[config.mk]
export PLATFORM = asap7
export DESIGN_NAME = multicycle_control_unit
export DESIGN_NICKNAME = d
export VERILOG_FILES = /design/src/rtl/mc_ctrl_pkg.sv /design/src/rtl/mc_cond_logic.sv /design/src/rtl/multicycle_control_unit.sv
export SDC_FILE = /design/constraint.sdc
export NUM_CORES = 1
export LEC_CHECK = 0
export BUFFER_PORTS_ARGS = -buffer_cell BUFx2_ASAP7_75t_R
export CAP_MARGIN = 20
export CORE_UTILIZATION = 45
export CORNER = BC
export CTS_CLUSTER_SIZE = 8
export DETAILED_ROUTE_END_ITERATION = 8
export GPL_ROUTABILITY_DRIVEN = 1
export PLACE_DENSITY = 0.83
export SLEW_MARGIN = 20
export SYNTH_ARGS = -nofsm -noshare
export SYNTH_HDL_FRONTEND = slang
export SYNTH_HIERARCHICAL = 1
export SYNTH_MINIMUM_KEEP_SIZE = 0
export SYNTH_SLANG_ARGS = --single-unit
export TNS_END_PERCENT = 50
[constraint.sdc]
# times in ps, capacitances in fF
create_clock -name CLK -period 920 [get_ports CLK]
set_input_delay 276 -clock CLK [delete_from_list [all_inputs] [get_ports CLK]]
set_output_delay 276 -clock CLK [all_outputs]
set_load 2 [all_outputs]
[src/rtl/mc_ctrl_pkg.sv]
// rtl/mc_ctrl_pkg.sv - shared encodings and condition evaluation for the multi-cycle control unit
package mc_ctrl_pkg;

  typedef enum logic [3:0] {
    FETCH    = 4'd0,
    DECODE   = 4'd1,
    MEMADR   = 4'd2,
    MEMRD    = 4'd3,
    MEMWB    = 4'd4,
    MEMWR    = 4'd5,
    EXECUTER = 4'd6,
    EXECUTEI = 4'd7,
    ALUWB    = 4'd8,
    BRANCH   = 4'd9
  } state_t;

  localparam logic [1:0] ALU_ADD = 2'b00;
  localparam logic [1:0] ALU_SUB = 2'b01;
  localparam logic [1:0] ALU_AND = 2'b10;
  localparam logic [1:0] ALU_ORR = 2'b11;

  localparam logic [1:0] RES_ALUOUT    = 2'b00;
  localparam logic [1:0] RES_DATA      = 2'b01;
  localparam logic [1:0] RES_ALURESULT = 2'b10;

  localparam logic [1:0] SRCB_RD2  = 2'b00;
  localparam logic [1:0] SRCB_IMM  = 2'b01;
  localparam logic [1:0] SRCB_FOUR = 2'b10;

  localparam logic [3:0] CMD_AND = 4'b0000;
  localparam logic [3:0] CMD_SUB = 4'b0010;
  localparam logic [3:0] CMD_ADD = 4'b0100;
  localparam logic [3:0] CMD_CMP = 4'b1010;
  localparam logic [3:0] CMD_ORR = 4'b1100;

  localparam logic [3:0] COND_EQ = 4'b0000;
  localparam logic [3:0] COND_NE = 4'b0001;
  localparam logic [3:0] COND_CS = 4'b0010;
  localparam logic [3:0] COND_CC = 4'b0011;
  localparam logic [3:0] COND_MI = 4'b0100;
  localparam logic [3:0] COND_PL = 4'b0101;
  localparam logic [3:0] COND_VS = 4'b0110;
  localparam logic [3:0] COND_VC = 4'b0111;
  localparam logic [3:0] COND_HI = 4'b1000;
  localparam logic [3:0] COND_LS = 4'b1001;
  localparam logic [3:0] COND_GE = 4'b1010;
  localparam logic [3:0] COND_LT = 4'b1011;
  localparam logic [3:0] COND_GT = 4'b1100;
  localparam logic [3:0] COND_LE = 4'b1101;
  localparam logic [3:0] COND_AL = 4'b1110;
  localparam logic [3:0] COND_NV = 4'b1111;

  // flags are packed {N,Z,C,V}
  function automatic logic cond_holds(input logic [3:0] cond, input logic [3:0] flags);
    logic n, z, c, v;
    {n, z, c, v} = flags;
    case (cond)
      COND_EQ: cond_holds = z;
      COND_NE: cond_holds = ~z;
      COND_CS: cond_holds = c;
      COND_CC: cond_holds = ~c;
      COND_MI: cond_holds = n;
      COND_PL: cond_holds = ~n;
      COND_VS: cond_holds = v;
      COND_VC: cond_holds = ~v;
      COND_HI: cond_holds = c & ~z;
      COND_LS: cond_holds = ~c | z;
      COND_GE: cond_holds = (n == v);
      COND_LT: cond_holds = (n != v);
      COND_GT: cond_holds = ~z & (n == v);
      COND_LE: cond_holds = z | (n != v);
      COND_AL: cond_holds = 1'b1;
      default: cond_holds = 1'b0;
    endcase
  endfunction

endpackage

[src/rtl/mc_cond_logic.sv]
// rtl/mc_cond_logic.sv - NZCV flag register with split NZ/CV enables and CondEx evaluation
module mc_cond_logic
  import mc_ctrl_pkg::*;
#(
  parameter logic [3:0] FLAGS_RST = 4'b0000
) (
  input  logic       CLK,
  input  logic       RESET,
  input  logic [3:0] Cond,
  input  logic [3:0] ALUFlags,
  input  logic [1:0] FlagW,
  output logic       CondEx
);

  logic [3:0] r_flags;

  // FlagW[1] loads N,Z and FlagW[0] loads C,V; a failed condition blocks both
  always_ff @(posedge CLK) begin
    if (RESET) begin
      r_flags <= FLAGS_RST;
    end else begin
      if (FlagW[1] && CondEx) r_flags[3:2] <= ALUFlags[3:2];
      if (FlagW[0] && CondEx) r_flags[1:0] <= ALUFlags[1:0];
    end
  end

  assign CondEx = cond_holds(Cond, r_flags);

endmodule

[src/rtl/multicycle_control_unit.sv]
// rtl/multicycle_control_unit.sv - multi-cycle ARM control FSM with instruction decoders
module multicycle_control_unit
  import mc_ctrl_pkg::*;
#(
  parameter bit         SUPPORT_CMP = 1'b1,
  parameter logic [3:0] FLAGS_RST   = 4'b0000,
  parameter int         STATE_W     = 4
) (
  input  logic               CLK,
  input  logic               RESET,
  input  logic [31:0]        Instr,
  input  logic [3:0]         ALUFlags,
  output logic               PCWrite,
  output logic               AdrSrc,
  output logic               MemWrite,
  output logic               IRWrite,
  output logic [1:0]         ResultSrc,
  output logic [1:0]         ALUControl,
  output logic               ALUSrcA,
  output logic [1:0]         ALUSrcB,
  output logic [1:0]         ImmSrc,
  output logic               RegWrite,
  output logic [1:0]         RegSrc,
  output logic [STATE_W-1:0] State
);

  state_t     r_state;
  state_t     w_next;
  logic [1:0] w_op;
  logic       w_i, w_s, w_u, w_l;
  logic [3:0] w_cmd, w_rd;
  logic [1:0] w_dp_ctrl;
  logic       w_dp_arith, w_dp_nowrite, w_dp_unsup;
  logic [1:0] w_flagw;
  logic       w_cond_ex;
  logic       w_pcw, w_memw, w_irw, w_regw;
  logic       w_unused;

  assign w_op  = Instr[27:26];
  assign w_i   = Instr[25];
  assign w_cmd = Instr[24:21];
  assign w_u   = Instr[23];
  assign w_s   = Instr[20];
  assign w_l   = Instr[20];
  assign w_rd  = Instr[15:12];
  assign w_unused = ^{Instr[19:16], Instr[11:0]};

  assign ImmSrc = Instr[27:26];
  assign RegSrc = {w_op == 2'b01, w_op == 2'b10};
  assign State  = STATE_W'(r_state);

  always_comb begin
    w_dp_ctrl    = ALU_ADD;
    w_dp_arith   = 1'b0;
    w_dp_nowrite = 1'b0;
    w_dp_unsup   = 1'b0;
    case (w_cmd)
      CMD_ADD: w_dp_arith = 1'b1;
      CMD_SUB: begin
        w_dp_ctrl  = ALU_SUB;
        w_dp_arith = 1'b1;
      end
      CMD_AND: w_dp_ctrl = ALU_AND;
      CMD_ORR: w_dp_ctrl = ALU_ORR;
      CMD_CMP: begin
        if (SUPPORT_CMP && w_s) begin
          w_dp_ctrl    = ALU_SUB;
          w_dp_arith   = 1'b1;
          w_dp_nowrite = 1'b1;
        end else begin
          w_dp_unsup   = 1'b1;
          w_dp_nowrite = 1'b1;
        end
      end
      default: begin
        w_dp_unsup   = 1'b1;
        w_dp_nowrite = 1'b1;
      end
    endcase
  end

  always_ff @(posedge CLK) begin
    if (RESET) r_state <= FETCH;
    else       r_state <= w_next;
  end

  always_comb begin
    w_next     = FETCH;
    w_pcw      = 1'b0;
    w_memw     = 1'b0;
    w_irw      = 1'b0;
    w_regw     = 1'b0;
    AdrSrc     = 1'b0;
    ResultSrc  = RES_ALUOUT;
    ALUControl = ALU_ADD;
    ALUSrcA    = 1'b0;
    ALUSrcB    = SRCB_RD2;
    w_flagw    = 2'b00;
    case (r_state)
      FETCH: begin
        w_irw     = 1'b1;
        w_pcw     = 1'b1;
        ALUSrcA   = 1'b1;
        ALUSrcB   = SRCB_FOUR;
        ResultSrc = RES_ALURESULT;
        w_next    = DECODE;
      end
      DECODE: begin
        ALUSrcA   = 1'b1;
        ALUSrcB   = SRCB_FOUR;
        ResultSrc = RES_ALURESULT;
        case (w_op)
          2'b00:   w_next = w_i ? EXECUTEI : EXECUTER;
          2'b01:   w_next = MEMADR;
          2'b10:   w_next = BRANCH;
          default: w_next = FETCH;
        endcase
      end
      MEMADR: begin
        ALUSrcB    = SRCB_IMM;
        ALUControl = w_u ? ALU_ADD : ALU_SUB;
        w_next     = w_l ? MEMRD : MEMWR;
      end
      MEMRD: begin
        AdrSrc = 1'b1;
        w_next = MEMWB;
      end
      MEMWB: begin
        ResultSrc = RES_DATA;
        w_regw    = w_cond_ex;
      end
      MEMWR: begin
        AdrSrc = 1'b1;
        w_memw = w_cond_ex;
      end
      EXECUTER, EXECUTEI: begin
        ALUSrcB    = (r_state == EXECUTEI) ? SRCB_IMM : SRCB_RD2;
        ALUControl = w_dp_ctrl;
        // logical ops preserve C,V; unsupported commands leave flags alone
        w_flagw    = {w_s & ~w_dp_unsup, w_s & ~w_dp_unsup & w_dp_arith};
        w_next     = ALUWB;
      end
      ALUWB: begin
        w_regw = w_cond_ex & ~w_dp_nowrite;
        w_pcw  = w_cond_ex & (w_rd == 4'd15) & ~w_dp_nowrite;
      end
      BRANCH: begin
        ALUSrcB   = SRCB_IMM;
        ResultSrc = RES_ALURESULT;
        w_pcw     = w_cond_ex;
      end
      default: w_next = FETCH;
    endcase
  end

  // a reset cycle must never let the abandoned instruction commit anything
  assign PCWrite  = w_pcw  & ~RESET;
  assign MemWrite = w_memw & ~RESET;
  assign IRWrite  = w_irw  & ~RESET;
  assign RegWrite = w_regw & ~RESET;

  mc_cond_logic #(
    .FLAGS_RST(FLAGS_RST)
  ) u_cond (
    .CLK      (CLK),
    .RESET    (RESET),
    .Cond     (Instr[31:28]),
    .ALUFlags (ALUFlags),
    .FlagW    (w_flagw),
    .CondEx   (w_cond_ex)
  );

endmodule

==> results.tsv, run 1 <==
stage	metric	value	unit
status	status	finished, final reports clean	
global_route	gr-total-overflow	0	
drt	route.detailed.drc	0	
die	pin_count	58	
power_and_ir_drop	power.internal	26.92	µW
clock_tree	cts.reportedPaths.clkPinSlew	11	ps
worst_setup_path	cp.required	644	ps
drt	firstDrtPassIters	2	
global_route	grt_usage	0.06933	
clock_tree	cts_hold_buf	0	
synthesis	synth_comb_area_leader	simple AND/OR/NAND/NOR gates	
power_and_ir_drop	switchingPower	13.78	µW
sta	setup_viol	0	
die	die_area	52.88	µm²
worst_setup_path	path_cells	BUFx2 -> NAND2x1 -> AO31x2 -> OA211x2 -> OAI21x1 -> OA211x2 -> OA211x2 -> BUFx2	
worst_setup_path	critPathArrivalTime	444	ps
global_route	grt_pass1_vias	1154	
sta	setup_tns	0	ps
sta	rsz0062_at_grt	no	
power_and_ir_drop	vdd_drop_max	0.8848	mV
finish	finalNetCount	192	
synthesis	yosysUniqueCellTypes	28	
clock_tree	ctsHtreeMaxLevel	1	
finish	finish.instance_area	16.15	µm²
die	die_h	7.272	µm
sta	fin_crit	719.9	ps
clock_tree	cts_tree	done	
worst_setup_path	cp_slowest_cell	OA211x2	
worst_setup_path	cp-start-kind	input pin	
sta	clock.fmax	1.389	GHz
drt	vias	1139	
synthesis	synth_most_common_cell	OA211x2	
sta	hold_violations	0	
sta	skew	1.239	ps
drt	wirelength_m2	100	µm
finish	drive_gt1_frac	0.5263	
hold_path	hold_depth	3	
sta	min_period_over_period	0.7825	
run	cap_viol_max_count	0	
die	rows	19	
worst_setup_path	r2r-start	State[2]	
worst_setup_path	endpoint_kind	output port	
finish	fillers	170	
place	dp_hpwl	240.2	µm
drt	ant_nets	0	
drt	wl	289	µm
synthesis	synthCells	116	
place	dpl_cell_area	15.94	µm²
worst_setup_path	cpMostUsedCell	OA211x2	
synthesis	synthTopCellsByArea	DFFHQNx1 19%, OA211x2 16%, NAND2x1 7.0%	
synthesis	synthXorXnorAreaFrac	0.03963	
finish	antenna_cells	0	
sta	slew_headroom	0.7251	
synthesis	synthTopCellsByCount	17 x OA211x2, 16 x INVx1, 10 x NAND2x1, 8 x AND3x1, 8 x DFFHQNx1	
power_and_ir_drop	power_frac_clock	0.215	
power_and_ir_drop	p_comb_frac	0.399	
drt	top_layer	M5	
hold_path	min-delay-start	u_cond/r_flags[3]	
die	core-area	26.87	µm²
drt	dr_wl_m4	28	µm
synthesis	synthesis.area	12.51	µm²
synthesis	syn_nets	154	
global_route	grt_max_degree	17	
clock_tree	cts_made_buffers	3	
drt	dr_wl_m3	142	µm
clock_tree	cts_setup_buffers	0	
die	fp.dieW	7.272	µm
clock_tree	clockRootBuffer	BUFx2	
power_and_ir_drop	finalPower	40.71	µW
finish	synthToLayoutAreaGrowth	29.13	%
sta	worst_slew_pin_slew	87.97	ps
die	start_util	0.4656	
worst_setup_path	critical_path_class	in -> out	
clock_tree	ctsResizeCount	0	
global_route	grt_pass1_wl	471	µm
power_and_ir_drop	power_density	2520	nW/µm²
power_and_ir_drop	p_seq_frac	0.387	
worst_setup_path	crit_fanout	7	
place	numPortBuffers	41	
worst_setup_path	rrSetupSlack	697	ps
synthesis	ys.flop_type	DFFHQNx1	
synthesis	seq_area_frac_synth	0.1865	
drt	drtIter0Drc	19	
synthesis	synth.top_cell.area_share	0.1865	
clock_tree	cts.sinks	8	
power_and_ir_drop	sw_frac_of_total	0.3385	
synthesis	synth-seq-cells	8	
synthesis	synth-async-reset-ratio	0	
worst_setup_path	reg2reg_depth	6	
synthesis	synthAdderAreaFrac	0	
drt	avgRoutedWirePerCell	1.521	µm
worst_setup_path	r2r-end	u_cond/r_flags[1]	
synthesis	synth_top_area_cell	DFFHQNx1	
hold_path	hold_class	reg -> reg	
hold_path	hold_path_end	u_cond/r_flags[3]	
synthesis	synth_compound_area_frac	0.2960	
synthesis	synth_area_per_cell	0.1078	µm²
power_and_ir_drop	p_leak	0.01037	µW
worst_setup_path	slowest_delay	37	ps
synthesis	yosys_warnings	33	
place	gp_congestion	0.5071	
clock_tree	cts_buffer_depth	2	
drt	via_per_inst	5.995	
clock_tree	clk_latency	27	ps
sta	slew_violations	0	
synthesis	synth-simple-area-share	0.3450	
-- state kept, by name, indices dropped and copies added (netlist names) --
name            count
u_cond/r_flags      4
State               4
-- per-layer routing --
layer  up-vias  GRT usage
M7           -          0
M6           0          0
M5           0    0.03405
M4          19    0.03087
M3          61     0.1473
M2         570     0.1264
M1         489          -
-- critical path, delay by kind of cell --
family | cells | cell delay (ps)
AO/OA/AOI/OAI | 5 | 121
buffers and inverters | 2 | 32
AND/OR/NAND/NOR | 1 | 13
-- area by class of cell --
| cell class | count | area (µm²) | share of cell area |
|---|---|---|---|
| Clock buffer | 3 | 0.2187 | 0.01354 |
| Inverter | 20 | 0.9914 | 0.06137 |
| Multi-Input combinational cell | 80 | 8.515 | 0.5271 |
| Sequential cell | 8 | 2.333 | 0.1444 |
| Tap cell | 38 | 1.108 | 0.06859 |
| Timing Repair Buffer | 41 | 2.989 | 0.1850 |
-- power by group through the flow --
stage	combinational (µW)	clock (µW)	sequential, µW
after floorplan	12.5	0	14.6
after global placement	16.1	0	16.0
after detailed placement	16.2	0	16.1
after CTS	16.3	8.74	15.7
after global routing	16.9	9.31	15.8
final	16.2	8.74	15.7
-- through the flow --
step                setup WS [ps]  hold WS, ps  cells  utilization
finish                      200.1        74.50    190       0.6012
global route                194.3        75.80    190       0.6012
CTS                         199.5        74.56    190       0.6012
detailed placement          199.4        74.05    187       0.5931
global placement            201.1        72.82    187       0.5931
floorplan                   240.8        61.12    116            -
-- how the worst max path moves through the flow --
stage                    from       end  depth (start not counted)
floorplan           Instr[31]  RegWrite                          5
global placement    Instr[29]  MemWrite                          8
detailed placement  Instr[30]  RegWrite                          8
CTS                 Instr[29]  MemWrite                          8
global route        Instr[30]  RegWrite                          8
finish              Instr[30]  RegWrite                          8
-- placed cells by master (no fill, tap or decap), drive strengths merged --
| master | count |
|---|---|
| OR3 | 4 |
| BUF | 44 |
| OA21 | 3 |
| OA211 | 17 |
| DFFHQN | 8 |
| AO31 | 1 |
| XNOR2 | 2 |
| AO32 | 1 |
| AND4 | 8 |
| NAND2 | 10 |
| AND2 | 6 |
| NOR3 | 1 |
| NOR2 | 2 |
| AND5 | 5 |
| XOR2 | 1 |
| INV | 20 |
| OAI21 | 2 |
| AND3 | 8 |
| OA31 | 1 |
| OR4 | 1 |
| AO21 | 7 |
-- logic make-up after synthesis --
family | count (synthesis)
flops | 8
simple gates | 45
buf+inv | 28
compound gates | 32
xor+xnor | 3
Note: power is estimated with default switching activity, not from simulation.
==> run 2: changes to the inputs <==
==> constraint.sdc (replaced) <==
# times in ps, capacitances in fF
create_clock -name CLK -period 690 [get_ports CLK]
set_input_delay 207 -clock CLK [delete_from_list [all_inputs] [get_ports CLK]]
set_output_delay 207 -clock CLK [all_outputs]
set_load 2 [all_outputs]
==> results.tsv, run 2 (synthesized netlist as in run 1, its figures left out) <==
stage	metric	value	unit
global_route	gr-total-overflow	0	
sta	min_period_over_period	0.8443	
finish	fillers	160	
hold_path	min-delay-start	u_cond/r_flags[3]	
finish	synthToLayoutAreaGrowth	29.13	%
sta	slew_headroom	0.7263	
worst_setup_path	r2r-end	u_cond/r_flags[1]	
sta	hold_violations	0	
clock_tree	ctsHtreeMaxLevel	1	
worst_setup_path	cp-start-kind	input pin	
clock_tree	cts_made_buffers	3	
place	dp_hpwl	240.3	µm
worst_setup_path	crit_fanout	7	
clock_tree	cts_setup_buffers	0	
drt	firstDrtPassIters	2	
die	fp.dieW	7.272	µm
clock_tree	cts_hold_buf	0	
clock_tree	cts_tree	done	
hold_path	hold_depth	3	
sta	fin_crit	582.6	ps
sta	rsz0062_at_grt	no	
drt	avgRoutedWirePerCell	1.516	µm
clock_tree	ctsResizeCount	0	
die	die_h	7.272	µm
drt	drtIter0Drc	23	
finish	multi_input_area	8.515	µm²
sta	setup_viol	0	
sta	worst_slew_pin_slew	87.59	ps
place	numPortBuffers	41	
hold_path	hold_path_end	u_cond/r_flags[3]	
worst_setup_path	reg2reg_depth	6	
global_route	grt_pass1_vias	1177	
power_and_ir_drop	finalPower	54.38	µW
finish	final_cell_mix	44 x BUFx2, 17 x OA211x2, 16 x INVx1	
sta	clock.fmax	1.716	GHz
clock_tree	cts.sinks	8	
global_route	grt_usage	0.06867	
status	status	finished, final reports clean	
die	die_area	52.88	µm²
finish	antenna_cells	0	
power_and_ir_drop	p_leak	0.01037	µW
place	place_ws	107.3	ps
finish	final_common_cell	BUFx2	
die	start_util	0.4656	
power_and_ir_drop	vdd_drop_max	1.042	mV
drt	vias	1190	
drt	dr_wl_m3	146	µm
clock_tree	cts.reportedPaths.clkPinSlew	12	ps
finish	drive_gt1_frac	0.5263	
sta	holdWs	74.83	ps
drt	dr_wl_m4	31	µm
finish	finalNetCount	192	
clock_tree	cts_buffer_depth	2	
sta	skew	1.684	ps
die	core-area	26.87	µm²
sta	finalWorstSetupSlack	107.4	ps
worst_setup_path	critPathArrivalTime	376	ps
place	gp_congestion	0.5072	
power_and_ir_drop	power_density	3366	nW/µm²
drt	ant_nets	0	
finish	finish.instance_area	16.15	µm²
worst_setup_path	cp.required	483	ps
global_route	grt_max_degree	17	
drt	wl	288	µm
die	rows	19	
clock_tree	clk_latency	28	ps
worst_setup_path	r2r-start	State[2]	
finish	seq_area	2.333	µm²
hold_path	hold_class	reg -> reg	
drt	via_per_inst	6.263	
clock_tree	clockRootBuffer	BUFx2	
worst_setup_path	critical_path_class	in -> out	
global_route	grt_pass1_wl	465	µm
drt	wirelength_m2	97	µm
run	cap_viol_max_count	0	
sta	setup_tns	0	ps
sta	slew_violations	0	
die	pin_count	58	
drt	route.detailed.drc	0	
place	dpl_cell_area	15.94	µm²
worst_setup_path	endpoint_kind	output port	
worst_setup_path	rrSetupSlack	465	ps
run 2: how the worst max path moves through the flow:
stage	from	to	slack, ps	cells past startpoint
6_report	Instr[30]	RegWrite	107	8
4_1_cts	Instr[29]	MemWrite	107	8
2_1_floorplan	Instr[31]	RegWrite	149	5
3_5_place_dp	Instr[30]	RegWrite	107	8
3_3_place_gp	Instr[29]	MemWrite	109	8
5_1_grt	Instr[30]	PCWrite	103	9
run 2: critical path, stage by stage:
cell,delay [ps]
BUFx2,16
NAND2x1,13
AO31x2,18
OA211x2,21
OAI21x1,17
OA211x2,37
OA211x2,28
BUFx2,16
run 2: per-stage QoR:
| stage | cells | util |
|---|---|---|
| final | 190 | 0.6012 |
| after global routing | 190 | 0.6012 |
| after CTS | 190 | 0.6012 |
| after detailed placement | 187 | 0.5931 |
| after global placement | 187 | 0.5931 |
| after floorplan | 116 | - |
run 2: report_power, final:
group          switching [µW]  internal, µW  total [µW]
Clock                    5.96          5.83        11.8
Sequential               2.52          18.4        20.9
Combinational            10.0          11.7        21.7
run 2: layout make-up:
cell class / instances / share of cell area
well taps: 38 / 0.06859
repair buffers: 41 / 0.1850
flip-flops and latches: 8 / 0.1444
multi-input cells: 80 / 0.5271
clock buffers: 3 / 0.01354
inverters: 20 / 0.06137
run 2: layer usage:
layer  up-vias  track usage  part of all wire
M1         489            -                 -
M2         606       0.1253              0.34
M3          76       0.1486              0.51
M4          19      0.02924              0.11
M5           0      0.03156             0.045
M6           0            0                 0
M7           -            0                 0
